==> src/rtl/sponge_cut_controller_pkg.sv <==
// Shared sizing and FSM encoding for the sponge-mode circuit-under-test.
package configuration;
   localparam int DATA_WIDTH = 16;
   localparam int RATE       = 8;
   localparam int N          = 16;
   localparam int B          = 88;

   typedef enum logic [2:0] {
      IDLE,
      ABSORB,
      PERM_WAIT,
      SQUEEZE,
      DONE
   } sponge_state_t;
endpackage

==> src/rtl/sponge_block_mux.sv <==
// Picks the rate block to absorb: a message slice, or the pad block
// once the block index has run past the message.
module sponge_block_mux
   import configuration::*;
#(
   parameter int DATA_WIDTH = configuration::DATA_WIDTH,
   parameter int RATE       = configuration::RATE,
   parameter int BW         = 2
)(
   input  logic [DATA_WIDTH-1:0] i_msg,
   input  logic [BW-1:0]         i_blk,
   output logic [RATE-1:0]       o_blk
);
   localparam int NM = DATA_WIDTH / RATE;
   localparam logic [RATE-1:0] PAD = {1'b1, {(RATE-1){1'b0}}};

   always_comb begin
      o_blk = PAD;
      for (int k = 0; k < NM; k++) begin
         if (i_blk == BW'(k)) o_blk = i_msg[k*RATE +: RATE];
      end
   end
endmodule

==> src/rtl/sponge_cut_controller.sv <==
// Sponge sequencer: absorbs the message plus one pad block through an
// external permutation, then squeezes the digest a rate block at a time.
module sponge_cut_controller
   import configuration::*;
#(
   parameter int DATA_WIDTH = configuration::DATA_WIDTH,
   parameter int RATE       = configuration::RATE,
   parameter int N          = configuration::N,
   parameter int B          = configuration::B,
   parameter logic [B-1:0] IV = '0
)(
   input  logic                  clk,
   input  logic                  rst,
   input  logic [DATA_WIDTH-1:0] input_to_cut,
   output logic                  perm_start,
   output logic [B-1:0]          perm_state_in,
   input  logic                  perm_done,
   input  logic [B-1:0]          perm_state_out,
   output logic [N-1:0]          output_from_cut,
   output logic                  end_cut
);
   localparam int NM  = DATA_WIDTH / RATE;
   localparam int NB  = NM + 1;
   localparam int NSQ = N / RATE;
   localparam int NP  = NB + NSQ - 1;
   localparam int BW  = $clog2(NP + 1);
   localparam int SQW = (NSQ > 1) ? $clog2(NSQ) : 1;

   sponge_state_t r_state, w_next;

   logic [B-1:0]          r_sv;
   logic [DATA_WIDTH-1:0] r_msg;
   logic [N-1:0]          r_out;
   logic [BW-1:0]         r_blk;
   logic [SQW-1:0]        r_sq;
   logic                  r_sqz;
   logic [RATE-1:0]       w_blk;
   logic [B-1:0]          w_mixed;
   logic                  w_last_blk;
   logic                  w_last_sq;

   sponge_block_mux #(
      .DATA_WIDTH (DATA_WIDTH),
      .RATE       (RATE),
      .BW         (BW)
   ) u_mux (
      .i_msg (r_msg),
      .i_blk (r_blk),
      .o_blk (w_blk)
   );

   assign w_mixed    = r_sv ^ {{(B-RATE){1'b0}}, w_blk};
   assign w_last_blk = (r_blk == BW'(NB - 1));
   assign w_last_sq  = (r_sq == SQW'(NSQ - 1));

   always_ff @(posedge clk or posedge rst) begin
      if (rst) r_state <= IDLE;
      else     r_state <= w_next;
   end

   // perm_state_in is re-derived in PERM_WAIT so it stays stable until done
   always_comb begin
      w_next        = r_state;
      perm_start    = 1'b0;
      perm_state_in = '0;
      unique case (r_state)
         IDLE: w_next = ABSORB;
         ABSORB: begin
            perm_start    = 1'b1;
            perm_state_in = w_mixed;
            w_next        = PERM_WAIT;
         end
         PERM_WAIT: begin
            perm_state_in = r_sqz ? r_sv : w_mixed;
            if (perm_done) begin
               if (r_sqz || w_last_blk) w_next = SQUEEZE;
               else                     w_next = ABSORB;
            end
         end
         SQUEEZE: begin
            if (w_last_sq) begin
               w_next = DONE;
            end else begin
               perm_start    = 1'b1;
               perm_state_in = r_sv;
               w_next        = PERM_WAIT;
            end
         end
         DONE: w_next = DONE;
         default: w_next = IDLE;
      endcase
   end

   always_ff @(posedge clk or posedge rst) begin
      if (rst) begin
         r_sv  <= IV;
         r_msg <= '0;
         r_out <= '0;
         r_blk <= '0;
         r_sq  <= '0;
         r_sqz <= 1'b0;
      end else begin
         case (r_state)
            IDLE: begin
               r_msg <= input_to_cut;
               r_blk <= '0;
               r_sq  <= '0;
               r_sqz <= 1'b0;
            end
            PERM_WAIT: begin
               if (perm_done) begin
                  r_sv  <= perm_state_out;
                  r_blk <= r_blk + BW'(1);
                  if (!r_sqz && w_last_blk) begin
                     r_sqz <= 1'b1;
                     r_sq  <= '0;
                  end
               end
            end
            SQUEEZE: begin
               for (int i = 0; i < NSQ; i++) begin
                  if (r_sq == SQW'(i)) r_out[i*RATE +: RATE] <= r_sv[RATE-1:0];
               end
               if (!w_last_sq) r_sq <= r_sq + SQW'(1);
            end
            default: ;
         endcase
      end
   end

   assign output_from_cut = r_out;
   assign end_cut         = (r_state == DONE);
endmodule

==> config.mk <==
export PLATFORM = ihp-sg13g2
export DESIGN_NAME = sponge_cut_controller
export DESIGN_NICKNAME = d
export VERILOG_FILES = /design/src/rtl/sponge_cut_controller_pkg.sv /design/src/rtl/sponge_block_mux.sv /design/src/rtl/sponge_cut_controller.sv
export SDC_FILE = /design/constraint.sdc
export NUM_CORES = 1
export LEC_CHECK = 0
export BUFFER_PORTS_ARGS = -buffer_cell sg13g2_buf_1
export CAP_MARGIN = 25
export CORE_AREA = 18 18 196 199
export CTS_CLUSTER_SIZE = 8
export DETAILED_ROUTE_END_ITERATION = 16
export DIE_AREA = 0 0 214 217
export GPL_TIMING_DRIVEN = 0
export PLACE_DENSITY = 0.67
export SYNTH_ARGS = -nofsm -noshare
export SYNTH_HDL_FRONTEND = slang
export SYNTH_SLANG_ARGS = --single-unit
==> constraint.sdc <==
create_clock -name clk -period 2.9 [get_ports clk]
set_input_delay 0.29 -clock clk [delete_from_list [all_inputs] [get_ports clk]]
set_output_delay 0.29 -clock clk [all_outputs]
set_load 0.01 [all_outputs]
==> flow_summary.toml, run 1 <==
[timing]
finalMaxSlewViolations = 0
rsz0062_at_grt = "false"
timing.hold.ws_ns = 0.0841
period_share_pct = 74.4
worst_slack_ns = 0.741
setup_viol = 0
max-slew-margin-rel_pct = 71.9
hold_viol = 0
finalCriticalPeriod_ns = 2.16
fin_skew_ns = 0.00771
worst_slew_pin_slew_ns = 0.706
finalSetupTns_ns = 0
drv_fanout = 1
timing.fmax_mhz = 463

[run_status]
violations = "max-fanout violations"
status = "finished, violations left"

[worst_setup_path]
worstPathCellList = "buf_4 > buf_1 > nand2b_2 > nor3_2 > buf_8 > buf_1 > buf_16 > buf_1 > mux2_1"
startpoint_type = "flip-flop"
path_depth = 9
critical_path_class = "reg2reg"
r2r-end = "r_sv[53]"
r2r_cells = 9
cp.arrival_ns = 2.40
worstSetupEndpointType = "flip-flop"
reg2reg_from = "r_state[1]"
cp.required_ns = 3.15
cp_common_cell = "buf_1"
crit_family = "buffers and inverters"
crit_path_max_fanout = 8
crit_buf_inv = 6
critPathMaxStageDelay_ns = 0.54
r2r_slack_ns = 0.74
cp_slowest_cell = "buf_1"

[yosys]
synth-compound-area-share_pct = 1.95
synth_comb_area_leader = "multiplexers"
netlist_instances = 463
yosys.area_share.simple_pct = 12.2
yosys.area.top_type_share_pct = 57.7
ys_top_cells_by_area = "dfrbpq_1, mux2_1, and2_1, buf_16, nand2_1"
synth_seq_area_share_pct = 57.7
yosys.cell_types.count = 27
ys_seq_elements = 128
synth_most_common_cell = "dfrbpq_1"
syn_area_um2 = 10900
synth_fp_nets = 570
synth_xor_area_share_pct = 0.134
avgSynthCellArea_um2 = 23.5
ys.flop_type = "dfrbpq_1"
synth_commonest_cells = "dfrbpq_1, mux2_1, and2_1"
synthMuxAreaShare_pct = 21.2
yosysWarningCount = 1
yosys.area.top_type = "dfrbpq_1"

[global_route]
grt_pass1_vias = 4896
grt_util_metal3_pct = 12.7
grt_pass1_wl_mm = 36.4
grt_use_metal2_pct = 15.8
grt_use_metal4_pct = 0
grt_max_degree = 17
antenna_found_initial = 0
grt_overflow_total = 0
grt_busiest_layer = "Metal2"
track_usage_pct = 7.07

[worst_hold_path]
worstHoldPathType = "in2reg"
hold_path_end = "r_sv[7]"
worstHoldPathCells = 3
hp-start = "perm_state_out[7]"

[routing]
postRouteAntennaNets = 0
dr.first_iter.drc_count = 169
wl_per_cell_um = 31.8
drc = 0
routed_wl_mm = 24.5
vias = 4267
vias_per_cell = 5.53
dr.pass1.iters = 4

[floorplan]
fp.dieArea_um2 = 46400
die_h_um = 217
tap_cells = 0
initial_utilization_pct = 34.4
core_um2 = 31600
die_w_um = 214
ios = 213
num_rows = 47

[power]
power.total_mw = 9.39
power.share.clock_pct = 24.4
p_int_mw = 6.97
leakagePower_nw = 1200
p_sw_mw = 2.42
seq_power_share_pct = 41.8
p_per_area_nw_per_um2 = 658
power_frac_comb_pct = 33.8
max-vdd-ir-drop_mv = 6.09
switching_share_pct = 25.8

[finish]
fin_cells = 772
antenna_cells = 0
drive_gt1_share_pct = 10.6
multi_input_area_um2 = 3850
fillers = 1827
nNetsFinal = 881
final-seq-area_um2 = 6270
area_growth_pct = 31.2

[placed_design]
port_buffers = 212
pre_cts_slack_ns = 0.701
hpwl_mm = 19.5
gp_congestion = 0.582
dp.cells = 723

[job]
cap_viol_max_count = 0

[clocking]
cts-root-buf = "buf_8"
clk_latency_ns = 0.37
cts_tree = "done"
ctsResizeCount = 0
clockBufferDepth = 3
cts_buffers = 49
clock_sinks = 128
cts-htree-levels = 5
hold_buffers = 0
clk_pin_slew_ns = 0.02
cts_setup_buffers = 0
## tightest hold or removal path, stage by stage
cell	delay, ns
buf_1	0.05
nand2_1	0.03
o21ai_1	0.04
## power groups by stage
stage	Clock [mW]	Combinational (mW)	Sequential, mW
floorplan	0	2.14	3.87
global placement	0	3.09	3.95
detailed placement	0	3.25	3.93
CTS	2.32	3.25	3.93
global route	2.41	3.50	3.99
finish	2.29	3.18	3.92
## metal layers
| layer | wire length, um | share of wire (%) |
|---|---|---|
| Metal3 | 12100 | 50 |
| Metal2 | 12300 | 50 |
| Metal4 | 94 | 0.38 |
| Metal5 | 0 | 0 |
## kinds of logic (layout without fill, tap and decap cells)
kind of cell	count (synthesis)	count (layout)
AND/OR/NAND/NOR	147	147
flip-flops	128	128
multiplexers	127	127
buffers and inverters	38	347
AO/OA/AOI/OAI	22	22
XOR/XNOR	1	1
## final cells by class
cell class / count / area share [%]
plain buffers: 32 / 4.99
flip-flops and latches: 128 / 44.0
repair buffers: 260 / 13.2
inverters: 6 / 0.229
clock buffers: 49 / 10.5
multi-input cells: 297 / 27.0
## flip-flops by register name, indices dropped and copies added (netlist names)
signal	cells
r_blk	3
r_sqz	1
r_state	3
r_sq	1
r_msg	16
r_sv	88
output_from_cut	16
## layout by cell type (no fill, tap or decap)
cell / n
buf_1: 263
dfrbpq_1: 128
mux2_1: 127
and2_1: 84
buf_8: 38
buf_16: 25
nand2_1: 20
o21ai_1: 16
nor2_1: 14
buf_2: 10
or3_1: 8
inv_1: 6
nand2b_1: 6
buf_4: 5
nor3_1: 4
a21oi_1: 3
nor2b_1: 3
nor4_1: 2
or2_1: 2
nand2b_2: 1
nor3_2: 1
and3_1: 1
nor2_2: 1
a21oi_2: 1
a22oi_1: 1
xnor2_1: 1
a221oi_1: 1
## worst max-delay path by stage
stage,from,to,slack (ns)
finish,r_state[1],r_sv[53],0.74
global route,r_state[1],r_sv[60],0.54
CTS,r_state[1],r_sv[53],0.67
detailed placement,r_state[1],r_sv[1],0.70
global placement,rst,output_from_cut[0],-0.80
floorplan,rst,output_from_cut[0],0.21
## stage by stage
| stage | cell area, um2 | util [%] |
|---|---|---|
| floorplan | 10900 | - |
| global placement | 12400 | 39.3 |
| detailed placement | 12800 | 40.4 |
| CTS | 14300 | 45.2 |
| global route | 14300 | 45.2 |
| finish | 14300 | 45.2 |
Power figures use the tool's default switching activity.
==> run 2: changes to the inputs <==
==> constraint.sdc (replaced) <==
create_clock -name clk -period 1.8 [get_ports clk]
set_input_delay 0.18 -clock clk [delete_from_list [all_inputs] [get_ports clk]]
set_output_delay 0.18 -clock clk [all_outputs]
set_load 0.01 [all_outputs]
==> run 2 against run 1 <==
The run still ends with max-fanout violations unresolved. Global-route usage grew 0.74 points. Final area grew 13%. Hold slack lost 0.060 ns. Clock power grew 61%. Clock skew grew 0.014 ns. Non-clock buffer count grew 106. Total power grew 67%. Sequential power grew 62%. First-iteration DRC count grew 25%. Sequential share of layout area shrank 5.2 points. Via count grew 14%. Critical path type is now reg2out. Critical endpoint is now perm_state_in[28]. Highest routed layer unchanged.
==> flow_summary.toml, run 2 (same netlist as run 1, synthesis figures left out) <==
[timing]
hold_viol = 0
drv_fanout = 1
finalCriticalPeriod_ns = 1.64
period_share_pct = 90.9
fin_skew_ns = 0.0219
worst_slew_pin_slew_ns = 0.281
rsz0062_at_grt = "false"
setup_viol = 0
timing.fmax_mhz = 611
finalMaxSlewViolations = 0
finalSetupTns_ns = 0
max-slew-margin-rel_pct = 88.8

[routing]
vias_per_cell = 5.55
wl_per_cell_um = 30.9
vias = 4869
wl_metal4_um = 457
drc = 0
dr.first_iter.drc_count = 211
routed_wl_mm = 27.1
dr.pass1.iters = 4
postRouteAntennaNets = 0
route.metal3.wl_mm = 12.0
metal2_length_mm = 14.6

[finish]
layout_common_cells = "buf_1, mux2_1, dfrbpq_1"
nNetsFinal = 987
fillers = 1666
final-seq-area_um2 = 6270
fin_cells = 878
antenna_cells = 0
multi_input_area_um2 = 3870
drive_gt1_share_pct = 12.3
largest_register_ffs = 88
regMostFlops = "r_sv"
area_growth_pct = 48.7
design_area_um2 = 16200
layout_commonest_cell = "buf_1"
post-route-util_pct = 51.2

[floorplan]
die_w_um = 214
core_um2 = 31600
initial_utilization_pct = 34.4
num_rows = 47
tap_cells = 0
die_h_um = 217
ios = 213
fp.dieArea_um2 = 46400

[worst_setup_path]
worstPathCellList = "buf_8 > and3_1 > nor3_2 > buf_8 > buf_8 > buf_2 > buf_4 > and2_1 > buf_1"
cp.required_ns = 1.62
worstSetupEndpointType = "output pin"
startpoint_type = "flip-flop"
critical_path_class = "reg2out"
cp.arrival_ns = 1.46
r2r_slack_ns = 0.22
r2r-end = "r_sv[59]"
reg2reg_from = "r_state[2]"
crit_path_start = "r_state[1]"
crit_path_max_fanout = 8
cp_common_cell = "buf_8"
critPathMaxStageDelay_ns = 0.19
r2r_cells = 8
cp_slowest_cell = "dfrbpq_2"

[global_route]
grt_max_degree = 17
grt_overflow_total = 0
grt_pass1_wl_mm = 40.4
track_usage_pct = 7.81
antenna_found_initial = 0
grt_pass1_vias = 5425

[power]
power.share.clock_pct = 23.5
p_sw_mw = 4.05
p_per_area_nw_per_um2 = 973
seq_power_share_pct = 40.3
max-vdd-ir-drop_mv = 9.41
leakagePower_nw = 1130
power_frac_comb_pct = 36.2
p_int_mw = 11.7
switching_share_pct = 25.8

[worst_hold_path]
hp-start = "perm_state_out[51]"
worstHoldPathType = "in2reg"
hold_path_end = "r_sv[51]"
worstHoldPathCells = 2

[run_status]
status = "finished, violations left"
violations = "max-fanout violations"

[placed_design]
dp.cells = 724
port_buffers = 212
gp_congestion = 0.575
place_area_um2 = 12800
hpwl_mm = 19.6

[job]
cap_viol_max_count = 0

[clocking]
clk_latency_ns = 0.38
clock_sinks = 128
clockBufferDepth = 3
clk_pin_slew_ns = 0.02
cts_buffers = 49
cts_tree = "done"
cts-htree-levels = 5
cts-root-buf = "buf_8"
## run 2: how the worst max path moves through the flow
stage,end,slack [ns]
after floorplan,output_from_cut[0],0.29
after global placement,r_sv[68],-0.27
after detailed placement,r_sv[59],-0.39
after CTS,perm_state_in[3],0.008
after global routing,perm_state_in[4],0.003
final,perm_state_in[28],0.16
## run 2: repair_timing
item / CTS / global route
gates resized for setup: 14 / 28
hold buffers: 100 / 2
setup buffers: 2 / 2
pin swaps: 1 / 4
hold endpoints to repair: 100 / 2
setup endpoints to repair: 151 / 75
## run 2: cell type report
| class | instances | area share (%) |
|---|---|---|
| buffer | 31 | 4.54 |
| clock buffer | 49 | 9.31 |
| inverter | 6 | 0.213 |
| multi-input combinational | 297 | 23.9 |
| sequential | 128 | 38.8 |
| timing repair buffer | 367 | 23.2 |
## run 2: routing by layer
metal / global-route usage [%] / share of wire (%)
Metal5: 0 / 0
Metal3: 12.6 / 44
Metal4: 0 / 1.7
Metal2: 19.3 / 54
## run 2: critical path, delay by kind of cell, from the launching register on
kind,cells,cell delay [ns]
buf+inv,6,0.58
flops,1,0.19
simple gates,3,0.29
## run 2: stage by stage
step / setup WS [ns] / power (mW) / hold WS [ns]
floorplan: 0.291 / 9.67 / 0.276
global route: 0.00320 / 16.6 / 0.0216
global placement: -0.266 / 11.3 / 0.274
detailed placement: -0.392 / 11.6 / 0.278
CTS: 0.00794 / 15.5 / 0.000590
finish: 0.163 / 15.7 / 0.0245
## run 2: power by group through the flow
| stage | Sequential [mW] | Clock, mW | Combinational (mW) |
|---|---|---|---|
| after detailed placement | 6.33 | 0 | 5.24 |
| after global placement | 6.35 | 0 | 4.97 |
| after floorplan | 6.22 | 0 | 3.45 |
| after global routing | 6.46 | 3.89 | 6.21 |
| final | 6.34 | 3.69 | 5.70 |
| after CTS | 6.33 | 3.73 | 5.46 |
==> run 3: changes to the inputs <==
--- a/config.mk
+++ b/config.mk
@@ -13,6 +13,7 @@
 export DIE_AREA = 0 0 214 217
 export GPL_TIMING_DRIVEN = 0
 export PLACE_DENSITY = 0.67
+export REMOVE_ABC_BUFFERS = 1
 export SYNTH_ARGS = -nofsm -noshare
 export SYNTH_HDL_FRONTEND = slang
 export SYNTH_SLANG_ARGS = --single-unit
==> run 3 against run 2 <==
The run still ends with max-fanout violations unresolved. Hold slack got worse by 0.0031 ns. Final area fell by 4.8%. Clock skew fell by 0.018 ns. Cell count fell by 2.8%. Total power fell by 4.0%. Clock power barely moved. Register-to-register slack barely moved. Worst setup slack got worse by 0.054 ns. Non-clock buffer count fell by 25. Critical path depth fell by 1.
==> flow_summary.toml, run 3 (same netlist as run 1, synthesis figures left out) <==
[run_status]
status = "finished, violations left"
violations = "max-fanout violations"

[placed_design]
dp.cells = 705
pre_cts_slack_ns = -0.122
port_buffers = 212
hpwl_mm = 18.8
gp_congestion = 0.551
place_area_um2 = 12100

[finish]
fin_cells = 853
post-route-util_pct = 48.7
design_area_um2 = 15400
layout_commonest_cell = "buf_1"
nNetsFinal = 962
regMostFlops = "r_sv"
antenna_cells = 0
area_growth_pct = 41.5
largest_register_ffs = 88
layout_common_cells = "buf_1, dfrbpq_1, mux2_1"
fillers = 1695
drive_gt1_share_pct = 9.50

[power]
p_per_area_nw_per_um2 = 981
max-vdd-ir-drop_mv = 21.3
leakagePower_nw = 1160
power.total_mw = 15.1

[worst_hold_path]
hp-start = "perm_state_out[5]"
worstHoldPathType = "in2reg"
hold_path_end = "r_sv[5]"
worstHoldPathCells = 2

[global_route]
grt_pass1_wl_mm = 39.2
track_usage_pct = 7.48
grt_overflow_total = 0
antenna_found_initial = 0
grt_pass1_vias = 5216
grt_max_degree = 17

[job]
cap_viol_max_count = 0

[floorplan]
initial_utilization_pct = 34.4
die_h_um = 217
num_rows = 47
tap_cells = 0
die_w_um = 214
fp.dieArea_um2 = 46400
core_um2 = 31600
ios = 213

[worst_setup_path]
critical_path_class = "reg2out"
crit_path_max_fanout = 8
r2r-end = "r_sv[73]"
r2r_slack_ns = 0.22
reg2reg_from = "r_state[2]"
startpoint_type = "flip-flop"
cp.required_ns = 1.62
worstSetupEndpointType = "output pin"
r2r_cells = 7
cp.arrival_ns = 1.51

[routing]
dr.first_iter.drc_count = 130
vias_per_cell = 5.49
wl_per_cell_um = 30.5
vias = 4686
drc = 0
dr.pass1.iters = 4
routed_wl_mm = 26.0
postRouteAntennaNets = 0

[timing]
period_share_pct = 94.0
rsz0062_at_grt = "true"
hold_viol = 0
setup_viol = 0
fin_skew_ns = 0.00378
max-slew-margin-rel_pct = 82.1
worst_slack_ns = 0.109
finalMaxSlewViolations = 0
worst_slew_pin_slew_ns = 0.448
timing.fmax_mhz = 591
drv_fanout = 1
finalCriticalPeriod_ns = 1.69

[clocking]
clock_sinks = 128
clockBufferDepth = 3
clk_latency_ns = 0.36
cts-root-buf = "buf_8"
clk_pin_slew_ns = 0.02
cts_buffers = 49
cts-htree-levels = 5
cts_tree = "done"
[run 3: cell types whose count changed in the layout (fill, tap and decap cells not counted), moves of 2 or more]
cell,before,now
buf_8,41,37
dlygate4sd3_1,102,96
buf_16,27,16
buf_2,20,18
buf_4,11,5
buf_1,246,250
[run 3: power breakdown]
part	switching, mW	internal, mW	total, mW
Sequential	0.501	5.83	6.33
Combinational	2.39	2.68	5.07
Clock	1.06	2.63	3.69
Total	3.96	11.1	15.1
[run 3: metal layers]
layer | vias to the layer above | track usage, % | wire length, um
Metal5 | - | 0 | 7
Metal4 | 2 | 0 | 218
Metal3 | 41 | 12.3 | 12000
Metal2 | 2188 | 18.2 | 13800
Metal1 | 2455 | - | -
[run 3: worst max-delay path by stage]
stage,start,to,cells past startpoint
after floorplan,r_state[0],perm_state_in[0],4
after CTS,r_state[0],perm_state_in[8],8
after global routing,r_state[1],perm_state_in[48],8
after detailed placement,r_state[2],r_sv[13],7
after global placement,r_state[0],perm_state_in[2],5
final,r_state[1],perm_state_in[40],8
[run 3: area by class of cell]
type,instances,area (um2),share of cell area [%]
Sequential cell,128,6270,40.8
Inverter,6,32.7,0.212
Clock buffer,49,1500,9.78
Timing Repair Buffer,373,3710,24.1
Multi-Input combinational cell,297,3860,25.1
[run 3: per-stage QoR]
stage / hold WS (ns) / setup TNS [ns]
6_report: 0.0213 / 0
3_5_place_dp: 0.275 / -0.953
4_1_cts: 0.000771 / 0
5_1_grt: 0.00103 / -0.0256
3_3_place_gp: 0.276 / -720.34
2_1_floorplan: 0.276 / -314.65
[run 3: what timing repair did]
action	in CTS	in global routing
hold endpoints to repair	94	2
hold buffers	94	2
resized for setup	18	21
pin swaps	1	3
setup buffers	2	2
endpoints found under the setup margin	88	96
[run 3: critical path: stages (launching register included)]
cell and delay [ns]:
dfrbpq_1 0.20, buf_4 0.11, and3_1 0.09, nor3_2 0.11, buf_2 0.14, buf_2 0.14, buf_2 0.14, and2_1 0.11
buf_1 0.10
